[src/rtl/tile_skew_feeder.sv]
// Pops one SIZE x SIZE tile from the tile FIFO and replays it as a diagonally skewed
// stream of SIZE-lane beats (2*SIZE-1 beats per tile) under valid/ready handshake.
module tile_skew_feeder #(
    parameter int BITS = 8,
    parameter int SIZE = 2
) (
    input  logic                                  clk,
    input  logic                                  rst_n,
    output logic                                  fifo_pop,
    input  logic                                  fifo_pop_rdy,
    input  logic [SIZE-1:0][SIZE-1:0][BITS-1:0]   fifo_dout,
    output logic                                  out_valid,
    input  logic                                  out_ready,
    output logic [SIZE-1:0][BITS-1:0]             out_data,
    output logic [SIZE-1:0]                       out_lane_vld,
    output logic                                  out_first,
    output logic                                  out_last,
    output logic                                  busy
);

    localparam int STEPS = 2 * SIZE - 1;
    localparam int LAST  = STEPS - 1;
    localparam int TW    = (STEPS > 1) ? $clog2(STEPS) : 1;
    localparam int DW    = $clog2(2 * SIZE) + 1;

    typedef enum logic [1:0] {
        IDLE,
        FETCH,
        STREAM
    } state_e;

    state_e                              state_q, state_d;
    logic [TW-1:0]                       t_q, t_d;
    logic [SIZE-1:0][SIZE-1:0][BITS-1:0] tile_q, tile_d;

    logic                   streaming;
    logic                   is_last;
    logic                   pop_req;
    logic signed [DW-1:0]   diff;

    assign streaming = (state_q == STREAM);
    assign is_last   = (t_q == TW'(LAST));

    // The pop is gated by rst_n so a held reset never advances the FIFO head.
    assign fifo_pop  = pop_req & rst_n;
    assign out_valid = streaming;
    assign out_first = streaming & (t_q == '0);
    assign out_last  = streaming & is_last;
    assign busy      = (state_q != IDLE);

    always_comb begin
        state_d = state_q;
        t_d     = t_q;
        tile_d  = tile_q;
        pop_req = 1'b0;
        case (state_q)
            IDLE: begin
                if (fifo_pop_rdy) begin
                    pop_req = 1'b1;
                    state_d = FETCH;
                end
            end
            FETCH: begin
                tile_d  = fifo_dout;
                t_d     = '0;
                state_d = STREAM;
            end
            STREAM: begin
                if (out_ready) begin
                    if (is_last) begin
                        pop_req = fifo_pop_rdy;
                        state_d = fifo_pop_rdy ? FETCH : IDLE;
                    end else begin
                        t_d = t_q + 1'b1;
                    end
                end
            end
            default: state_d = IDLE;
        endcase
    end

    // Lane i carries column t-i of row i; signed difference keeps out-of-range steps from wrapping in.
    always_comb begin
        out_data     = '0;
        out_lane_vld = '0;
        diff         = '0;
        for (int i = 0; i < SIZE; i++) begin
            diff = $signed(DW'(t_q)) - $signed(DW'(i));
            for (int j = 0; j < SIZE; j++) begin
                if (streaming && (diff == $signed(DW'(j)))) begin
                    out_data[i]     = tile_q[i][j];
                    out_lane_vld[i] = 1'b1;
                end
            end
        end
    end

    always_ff @(posedge clk or negedge rst_n) begin
        if (!rst_n) begin
            state_q <= IDLE;
            t_q     <= '0;
            tile_q  <= '0;
        end else begin
            state_q <= state_d;
            t_q     <= t_d;
            tile_q  <= tile_d;
        end
    end

endmodule

[config.mk]
export PLATFORM = asap7
export DESIGN_NAME = tile_skew_feeder
export DESIGN_NICKNAME = d
export VERILOG_FILES = /design/src/rtl/tile_skew_feeder.sv
export SDC_FILE = /design/constraint.sdc
export NUM_CORES = 1
export LEC_CHECK = 0
export ABC_AREA = 1
export BUFFER_PORTS_ARGS = -buffer_cell BUFx2_ASAP7_75t_R
export CAP_MARGIN = 20
export CORE_UTILIZATION = 57
export CORNER = BC
export CTS_CLUSTER_SIZE = 25
export DETAILED_ROUTE_END_ITERATION = 6
export PLACE_DENSITY = 0.89
export REMOVE_ABC_BUFFERS = 1
export SKIP_LAST_GASP = 1
export SYNTH_ARGS = -nofsm -noshare
export SYNTH_HDL_FRONTEND = slang
export SYNTH_SLANG_ARGS = --single-unit
export TNS_END_PERCENT = 50
[constraint.sdc]
# times in ps, capacitances in fF
create_clock -name clk -period 350 [get_ports clk]
set_input_delay 35 -clock clk [delete_from_list [all_inputs] [get_ports clk]]
set_output_delay 35 -clock clk [all_outputs]
set_load 5 [all_outputs]
==> results.toml, run 1 <==
[run_status]
status = "completed"

[finish]
drive_gt1_share_pct = 29.27
area_delta_synth_final_pct = 24.25
design_area_um2 = 35.04
final_core_util_pct = 74.51
layout.nets = 323
layout.cells.non_filler = 337
diodes = 0

[cts]
clk_latency_ps = 37
htree_levels = 2
clock_sinks = 36
numCtsBuffers = 5
cts_resized = 0
cts_setup_buffers = 0
clockRootBuffer = "BUFx2"
tritoncts = "built"
clk_pin_slew_worst_paths_ps = 22
ctsHoldBuffers = 0
ctsLongestPathBuffers = 2

[floorplanning]
die_y_um = 9.033
start_util_pct = 59.97
ios = 59
die_x_um = 9.033
core_area_um2 = 47.02
rows = 25
die_area_um2 = 81.60

[min_path]
holdPathEnd = "state_q[0]"
hold_depth = 2
holdCritStartpoint = "fifo_pop_rdy"
hold_path.class = "in2reg"

[sta]
finalSetupViolations = 0
hold_violations = 0
rsz0062_at_grt = "no"
maxSlewViolCount = 0
relSlewSlack_pct = 61.75
min_period_ps = 275.3
fin_skew_ps = 2.419
whs_ps = 7.468
finalCritPeriodShare_pct = 78.67
worst_slew_pin_slew_ps = 122.4
fmax_mhz = 3632
tns_ps = 0

[grt]
grt_use_total_pct = 8.104
grt_pass1_wl_um = 813
grt.overflow.total = 0
grt_max_degree = 38
grt_pass1_vias = 1940

[critical_path]
crit_arrival_ps = 240
crit_slowest_cell = "DFFASRHQNx1"
worst-endpoint-required_ps = 315
cpMostUsedCell = "NOR2x1"
crit_fanout = 12
crit_chain = "INVx1 -> NOR2x1 -> NAND2x2 -> NOR2x1 -> AO21x2 -> BUFx2"
worstSetupPathType = "reg2out"
reg2reg_slack_ps = 121
worstSetupEndpointType = "output pin"
startpoint_type = "register"
timing.rr.end = "tile_q[6]"
slowest_delay_ps = 74
reg2reg_depth = 4
timing.rr.start = "state_q[0]"

[route]
wl_um = 502
initialDrtViolationCount = 64
drt-m2-wl_um = 161
wl_m4_um = 58
vias = 1972
avgRoutedWirePerCell_um = 1.490
wl_m3_um = 238
drtPass1Iterations = 3
drtAntennaViolNets = 0
vias_per_cell = 5.852
drc_errors = 0

[placement]
gp_congestion = 0.5410
io_buffers = 58
dpl.hpwl_um = 379.8
dpl-instance-area_um2 = 34.32
place_inst = 330

[pwr]
p_per_area_nw_per_um2 = 22980
leakagePower_uw = 0.01590
ir_drop_mv = 3.796

[flow_run]
maxCapViolCount = 0

[yosys]
yosysWarningCount = 1
synth.avg_cell_area_um2 = 0.1424
synth_area_um2 = 28.20
ys_seq_area_share_pct = 48.40
netlist_instances = 198
ys_ff_latch = 36
yosysUniqueCellTypes = 21
[cells in the mapped netlist]
cell | instances | area (um2)
INVx4 | 1 | 0.08748
AOI21x1 | 1 | 0.1166
BUFx4f | 1 | 0.1166
TIEHIx1 | 1 | 0.04374
INVx3 | 1 | 0.07290
AO21x2 | 8 | 0.8165
NOR2x2 | 2 | 0.2916
DFFASRHQNx1 | 36 | 13.65
AO21x1 | 33 | 2.887
NAND2x1 | 14 | 1.225
OR4x1 | 17 | 1.735
NOR2x1 | 45 | 3.937
NAND2x2 | 2 | 0.2916
INVx1 | 13 | 0.5686
OAI21x1 | 4 | 0.4666
AND3x1 | 2 | 0.1750
OA21x2 | 1 | 0.1021
BUFx6f | 4 | 0.5832
NAND3x1 | 2 | 0.3208
BUFx2 | 9 | 0.6561
INVx2 | 1 | 0.05832
[per-layer routing]
metal  share of wire [%]  vias up  global-route usage [%]
M3                    47      137                   15.29
M1                     -      788                       -
M6                     0        0                       0
M4                    12       45                   3.177
M2                    32     1002                   16.63
M5                   9.0        0                   5.071
M7                     0        -                       0
[worst max-delay path by stage]
| stage | startpoint | to | depth (start not counted) |
|---|---|---|---|
| after floorplan | state_q[0] | t_q[1] | 5 |
| after global placement | t_q[0] | out_data[15] | 6 |
| after detailed placement | t_q[0] | out_data[14] | 6 |
| after CTS | t_q[0] | out_data[14] | 6 |
| after global routing | t_q[0] | out_data[14] | 6 |
| final | t_q[0] | out_data[14] | 6 |
[cell type report]
| type | instances | area, um2 |
|---|---|---|
| fillers | 269 | 11.98 |
| repair buffers | 61 | 4.491 |
| inverters | 16 | 0.7873 |
| flip-flops and latches | 36 | 13.65 |
| well taps | 50 | 1.458 |
| multi-input cells | 131 | 12.36 |
| tie cells | 36 | 1.575 |
| clock buffers | 7 | 0.7144 |
[where the power goes]
group / internal, uW / total, uW / switching, uW
Combinational: 165 / 389 / 224
Clock: 44.9 / 92.3 / 47.5
Sequential: 252 / 323 / 71.7
Total: 462 / 805 / 344
[sequential cells by signal (all words and copies together) (netlist names)]
register and flops:
t_q 2, state_q 2, tile_q 32
[critical path, delay by kind of cell (launching register included)]
kind            cells  cell delay, ps
flops               1              74
simple gates        3              65
buf+inv             2              42
compound gates      1              19
[stage by stage]
stage	total power, uW	worst slack, ps
5_1_grt	832.5	63.68
4_1_cts	808.0	73.89
3_5_place_dp	717.3	118.7
3_3_place_gp	710.6	121.4
2_1_floorplan	640.4	108.2
6_report	805.3	74.66
[cells by family (layout without fill, tap and decap cells)]
group           count (synthesis)  in the layout  share of synthesized area [%]
flops                          36             36                          48.40
other cells                     1             36                         0.1551
simple gates                   84             84                          28.28
compound gates                 47             47                          15.56
buf+inv                        30             84                          7.601
[cells in the final DEF, fill, tap and decap left out]
cell	netlist	layout
AO21x2	8	8
AO21x1	33	33
OAI21x1	4	4
INVx3	1	1
NAND2x1	14	14
BUFx8	0	2
AND3x1	2	2
NAND2x2	2	2
NOR2x1	45	45
NAND3x1	2	2
TIEHIx1	1	36
INVx1	13	13
BUFx3	0	3
OR4x1	17	17
BUFx2	9	63
INVx4	1	1
OA21x2	1	1
AOI21x1	1	1
NOR2x2	2	2
DFFASRHQNx1	36	36
INVx2	1	1
Power figures use the tool's default switching activity.
==> run 2: changes to the inputs <==
--- a/config.mk
+++ b/config.mk
@@ -8,11 +8,11 @@
 export ABC_AREA = 1
 export BUFFER_PORTS_ARGS = -buffer_cell BUFx2_ASAP7_75t_R
 export CAP_MARGIN = 20
-export CORE_UTILIZATION = 57
+export CORE_UTILIZATION = 48
 export CORNER = BC
 export CTS_CLUSTER_SIZE = 25
 export DETAILED_ROUTE_END_ITERATION = 6
-export PLACE_DENSITY = 0.89
+export PLACE_DENSITY = 0.8
 export REMOVE_ABC_BUFFERS = 1
 export SKIP_LAST_GASP = 1
 export SYNTH_ARGS = -nofsm -noshare
==> constraint.sdc (replaced) <==
# times in ps, capacitances in fF
create_clock -name clk -period 220 [get_ports clk]
set_input_delay 22 -clock clk [delete_from_list [all_inputs] [get_ports clk]]
set_output_delay 22 -clock clk [all_outputs]
set_load 5 [all_outputs]
==> results.toml, run 2 (synthesized netlist as in run 1, its figures left out) <==
[run_status]
status = "completed"

[sta]
min_period_ps = 217.5
maxSlewViolCount = 0
fmax_mhz = 4599
finalSetupViolations = 0
fin_ws_ps = 2.547
rsz0062_at_grt = "yes"
hold_violations = 0
finalCritPeriodShare_pct = 98.84
fin_skew_ps = 3.472
whs_ps = 0.03625
relSlewSlack_pct = 73.08
worst_slew_pin_slew_ps = 86.14

[grt]
use_m2_pct = 15.92
grt_pass1_vias = 2259
busiest_layer = "M3"
grt_use_total_pct = 8.041
grt_pass1_wl_um = 939
grt.overflow.total = 0
grtUsagem3_pct = 16.59
grtUsagem4_pct = 2.766
grt_max_degree = 37

[placement]
dpl.hpwl_um = 389.2
dpl-instance-area_um2 = 34.85
place_inst = 340
dp_slack_ps = 18.94
gp_congestion = 0.5159
io_buffers = 58

[route]
drtAntennaViolNets = 0
drc_errors = 0
vias = 2265
wl_um = 585
avgRoutedWirePerCell_um = 1.492
drtPass1Iterations = 2
initialDrtViolationCount = 39
vias_per_cell = 5.778

[finish]
layout.nets = 371
final_common_cell = "BUFx2"
largest_reg_flops = 32
largestRegisters = "tile_q: 32 flops, state_q: 2 flops, t_q: 2 flops"
drive_gt1_share_pct = 40.18
seq_area_um2 = 13.65
multi_input_area_um2 = 12.77
diodes = 0
design_area_um2 = 39.47
regMostFlops = "tile_q"
n_fill_cell = 328
final_cell_mix = "BUFx2, NOR2x1, DFFASRHQNx1, TIEHIx1, AO21x1"
layout.cells.non_filler = 392
area_delta_synth_final_pct = 39.97

[floorplanning]
die_y_um = 9.664
die_area_um2 = 93.39
die_x_um = 9.664
ios = 59
rows = 28
core_area_um2 = 57.56
start_util_pct = 48.99

[critical_path]
worstSetupEndpointType = "output pin"
crit_slowest_cell = "DFFASRHQNx1"
crit_chain = "INVx2 -> OR4x1 -> NAND2x1 -> BUFx2"
crit_arrival_ps = 195
critPathTopFamily = "flip-flops"
path_buf_inv = 2
worst-endpoint-required_ps = 198
crit_fanout = 19
startpoint_type = "register"
worstSetupPathType = "reg2out"
slowest_delay_ps = 58

[cts]
ctsLongestPathBuffers = 2
clk_pin_slew_worst_paths_ps = 26
numCtsBuffers = 5
tritoncts = "built"
clk_latency_ps = 39
clockRootBuffer = "BUFx2"
htree_levels = 2
clock_sinks = 36

[pwr]
leakagePower_uw = 0.01929
p_per_area_nw_per_um2 = 35080
ir_drop_mv = 6.404

[min_path]
hold_path.class = "in2async"

[flow_run]
maxCapViolCount = 0
==> run 2: area by class of cell <==
type / instances / area share [%]
flip-flops and latches: 36 / 34.58
multi-input cells: 133 / 32.36
repair buffers: 107 / 21.02
well taps: 56 / 4.137
tie cells: 36 / 3.990
inverters: 16 / 1.995
clock buffers: 6 / 1.515
clock inverters: 2 / 0.4064
==> run 2: metrics by stage <==
| stage | power [uW] | utilization, % | setup TNS, ps |
|---|---|---|---|
| floorplan | 1019 | - | -76.44 |
| global placement | 1145 | 60.54 | 0 |
| detailed placement | 1152 | 60.54 | 0 |
| CTS | 1352 | 67.50 | -1.016 |
| global route | 1431 | 68.57 | -33.32 |
| finish | 1384 | 68.57 | 0 |
==> run 2: layer usage <==
layer	up-vias	wire length (um)	part of all wire, %
M1	887	-	-
M2	1183	193	33
M3	145	297	51
M4	50	50	8.5
M5	0	43	7.4
M6	0	0	0
M7	-	0	0
==> run 2: worst paths after layout <==
kind,depth (start not counted),to,slack (ps),startpoint
setup / recovery,4,out_data[7],3,t_q[1]
hold / removal,2,tile_q[22],0.04,rst_n
setup reg to reg,7,tile_q[20],29,state_q[0]
hold reg to reg,2,tile_q[4],53,tile_q[4]
max in group asynchronous,2,tile_q[0],193,rst_n
min in group clk,3,tile_q[30],5,fifo_dout[30]
==> run 2: what timing repair did <==
| item | CTS | global route |
|---|---|---|
| cloned | 1 | 1 |
| setup buffers | 6 | 3 |
| resized for setup | 3 | 11 |
| setup endpoints to repair | 19 | 16 |
| pin swaps | 2 | 3 |
| hold buffers | 33 | 0 |
| hold endpoints to repair | 33 | 0 |
==> run 2: power breakdown <==
group	internal [uW]	switching (uW)	leakage, uW	total (uW)
registers	400	91.1	0.00407	491
clock network	66.9	87.3	0.000560	154
logic	323	416	0.0147	739
total	790	594	0.0193	1380
==> run 3: changes to the inputs <==
--- a/config.mk
+++ b/config.mk
@@ -5,14 +5,13 @@
 export SDC_FILE = /design/constraint.sdc
 export NUM_CORES = 1
 export LEC_CHECK = 0
-export ABC_AREA = 1
 export BUFFER_PORTS_ARGS = -buffer_cell BUFx2_ASAP7_75t_R
 export CAP_MARGIN = 20
 export CORE_UTILIZATION = 48
 export CORNER = BC
 export CTS_CLUSTER_SIZE = 25
 export DETAILED_ROUTE_END_ITERATION = 6
-export PLACE_DENSITY = 0.8
+export PLACE_DENSITY = 0.81
 export REMOVE_ABC_BUFFERS = 1
 export SKIP_LAST_GASP = 1
 export SYNTH_ARGS = -nofsm -noshare
==> results.toml, run 3 <==
[flow_run]
maxCapViolCount = 0

[grt]
grt_use_total_pct = 7.744
grt_max_degree = 37
grt.overflow.total = 0
grt_pass1_wl_um = 889
grt_pass1_vias = 1986

[critical_path]
crit_slowest_cell = "DFFASRHQNx1"
worstSetupEndpointType = "output pin"
critPathTopFamily = "buffers and inverters"
crit_chain = "BUFx3 -> INVx3 -> OR4x1 -> BUFx6f -> OAI22x1 -> BUFx3"
worst-endpoint-required_ps = 198
path_buf_inv = 4
crit_fanout = 12
crit_arrival_ps = 196
cpMostUsedCell = "BUFx3"
slowest_delay_ps = 49
startpoint_type = "register"
worstSetupPathType = "reg2out"

[yosys]
synth.avg_cell_area_um2 = 0.1385
synthAdderAreaFrac_pct = 0
ys_top_cells_by_count = "INVx1, DFFASRHQNx1, AND3x1"
ys_seq_area_share_pct = 50.03
yosysTopAreaCellShare_pct = 50.03
yosysUniqueCellTypes = 23
ys_ff_latch = 36
netlist_instances = 197
synth_top_area_cell = "DFFASRHQNx1"
yosys.area_share.xor_xnor_pct = 0
post-synth-top-count-cell = "INVx1"
yosysWarningCount = 1
yosys-top-cells-area = "DFFASRHQNx1, AND3x1, AO21x1, OAI22x1, INVx1"
synth_comb_area_leader = "compound AO/OA/AOI/OAI gates"
synth-compound-area-share_pct = 22.39
synth_area_um2 = 27.28
yosys.area_share.simple_pct = 15.61
async_flop_share_pct = 100.0
synth_ff_type = "DFFASRHQNx1"

[floorplanning]
die_x_um = 9.538
start_util_pct = 49.85
die_area_um2 = 90.97
ios = 59
core_area_um2 = 54.72
die_y_um = 9.538
rows = 27

[route]
wl_m3_um = 245
drc_errors = 0
initialDrtViolationCount = 40
drtPass1Iterations = 3
drtAntennaViolNets = 0
vias_per_cell = 6.034
vias = 2160
wl_um = 556
dr.max_layer_used = "M5"
avgRoutedWirePerCell_um = 1.553
wl_m4_um = 68
drt-m2-wl_um = 212

[pwr]
p_per_area_nw_per_um2 = 35260
total_power_uw = 1274
ir_drop_mv = 7.262
leakagePower_uw = 0.01691

[placement]
io_buffers = 58
dpl.hpwl_um = 405.5
gp_congestion = 0.5157
place_inst = 339

[cts]
numCtsBuffers = 5
tritoncts = "built"
clockRootBuffer = "BUFx2"
clk_pin_slew_worst_paths_ps = 26
ctsLongestPathBuffers = 2
clock_sinks = 36
clk_latency_ps = 39
htree_levels = 2

[sta]
relSlewSlack_pct = 75.91
rsz0062_at_grt = "yes"
whs_ps = 2.024
maxSlewViolCount = 0
fmax_mhz = 4593
min_period_ps = 217.7
finalCritPeriodShare_pct = 98.97
worst_slew_pin_slew_ps = 77.09
hold_violations = 0
finalSetupViolations = 0
tns_ps = 0
fin_skew_ps = 3.688

[finish]
layout.cells.non_filler = 358
area_delta_synth_final_pct = 32.39
final_core_util_pct = 66.00
drive_gt1_share_pct = 31.58
diodes = 0
largest_reg_flops = 32
largestRegisters = "tile_q: 32 flops, state_q: 2 flops, t_q: 2 flops"
layout.nets = 339
final_common_cell = "BUFx2"
final_cell_mix = "BUFx2, INVx1, DFFASRHQNx1, TIEHIx1, AND3x1"
regMostFlops = "tile_q"

[min_path]
hold_path.class = "in2reg"

[run_status]
status = "completed"
## run 3: cell count changes in the layout (fill, tap and decap cells not counted), sizes merged, moves of 2 or more
cell,delta
BUF,-27
OA211,+2
OAI22,+16
NOR2,-46
AND3,+33
AO21,-7
NAND3,-2
OR4,-16
INV,+24
NAND2,-13
OR3,+3
OAI21,-3
## run 3: through the flow
stage	setup slack, ps	cell area, um2
2_1_floorplan	-49.70	27.38
3_3_place_gp	30.67	34.15
3_5_place_dp	29.06	34.15
4_1_cts	0.7054	35.43
5_1_grt	-4.161	36.11
6_report	2.265	36.11
## run 3: timing repair
| action | 4_1_cts | 5_1_grt |
|---|---|---|
| setup endpoints to repair | 19 | 18 |
| setup buffers | 4 | 1 |
| cloned | 0 | 0 |
| endpoints found under the hold margin | 0 | 6 |
| gates resized for setup | 7 | 11 |
| hold buffers | 0 | 6 |
## run 3: worst min-delay path, cell delays in order
cell	delay (ps)
BUFx2	10
AND3x1	11
AO21x1	12
## run 3: path summary, 6_finish.rpt
kind | startpoint | slack [ps] | endpoint | cells past startpoint
max reg2reg | state_q[0] | 9 | tile_q[20] | 7
max | state_q[0] | 2 | out_data[11] | 6
max in group asynchronous | rst_n | 194 | tile_q[17] | 2
min in group asynchronous | rst_n | 5 | tile_q[5] | 2
min | fifo_dout[5] | 2 | tile_q[5] | 3
min reg2reg | tile_q[30] | 52 | tile_q[30] | 2
## run 3: power by group
| part | switching (uW) | internal (uW) | total, uW |
|---|---|---|---|
| Combinational | 350 | 275 | 626 |
| Clock | 87.1 | 66.9 | 154 |
| Sequential | 95.6 | 398 | 494 |
## run 3: cells by family (layout without fill, tap and decap cells)
kind of cell           Yosys count  count (layout)
AND/OR/NAND/NOR                 48              48
flip-flops                      36              36
buffers and inverters           56             128
other                            1              36
AO/OA/AOI/OAI                   56              56
## run 3: per-layer routing
metal | up-vias | GRT usage (%)
M1 | 831 | -
M2 | 1135 | 17.65
M3 | 162 | 14.26
M4 | 32 | 3.491
M5 | 0 | 2.831
M6 | 0 | 0
M7 | - | 0
## run 3: final cells by class
class | instances | area [um2]
Clock buffer | 6 | 0.5978
Clock inverter | 2 | 0.1604
Fill cell | 304 | 18.60
Inverter | 40 | 1.808
Multi-Input combinational cell | 104 | 10.38
Sequential cell | 36 | 13.65
Tap cell | 54 | 1.575
Tie cell | 36 | 1.575
Timing Repair Buffer | 80 | 6.371
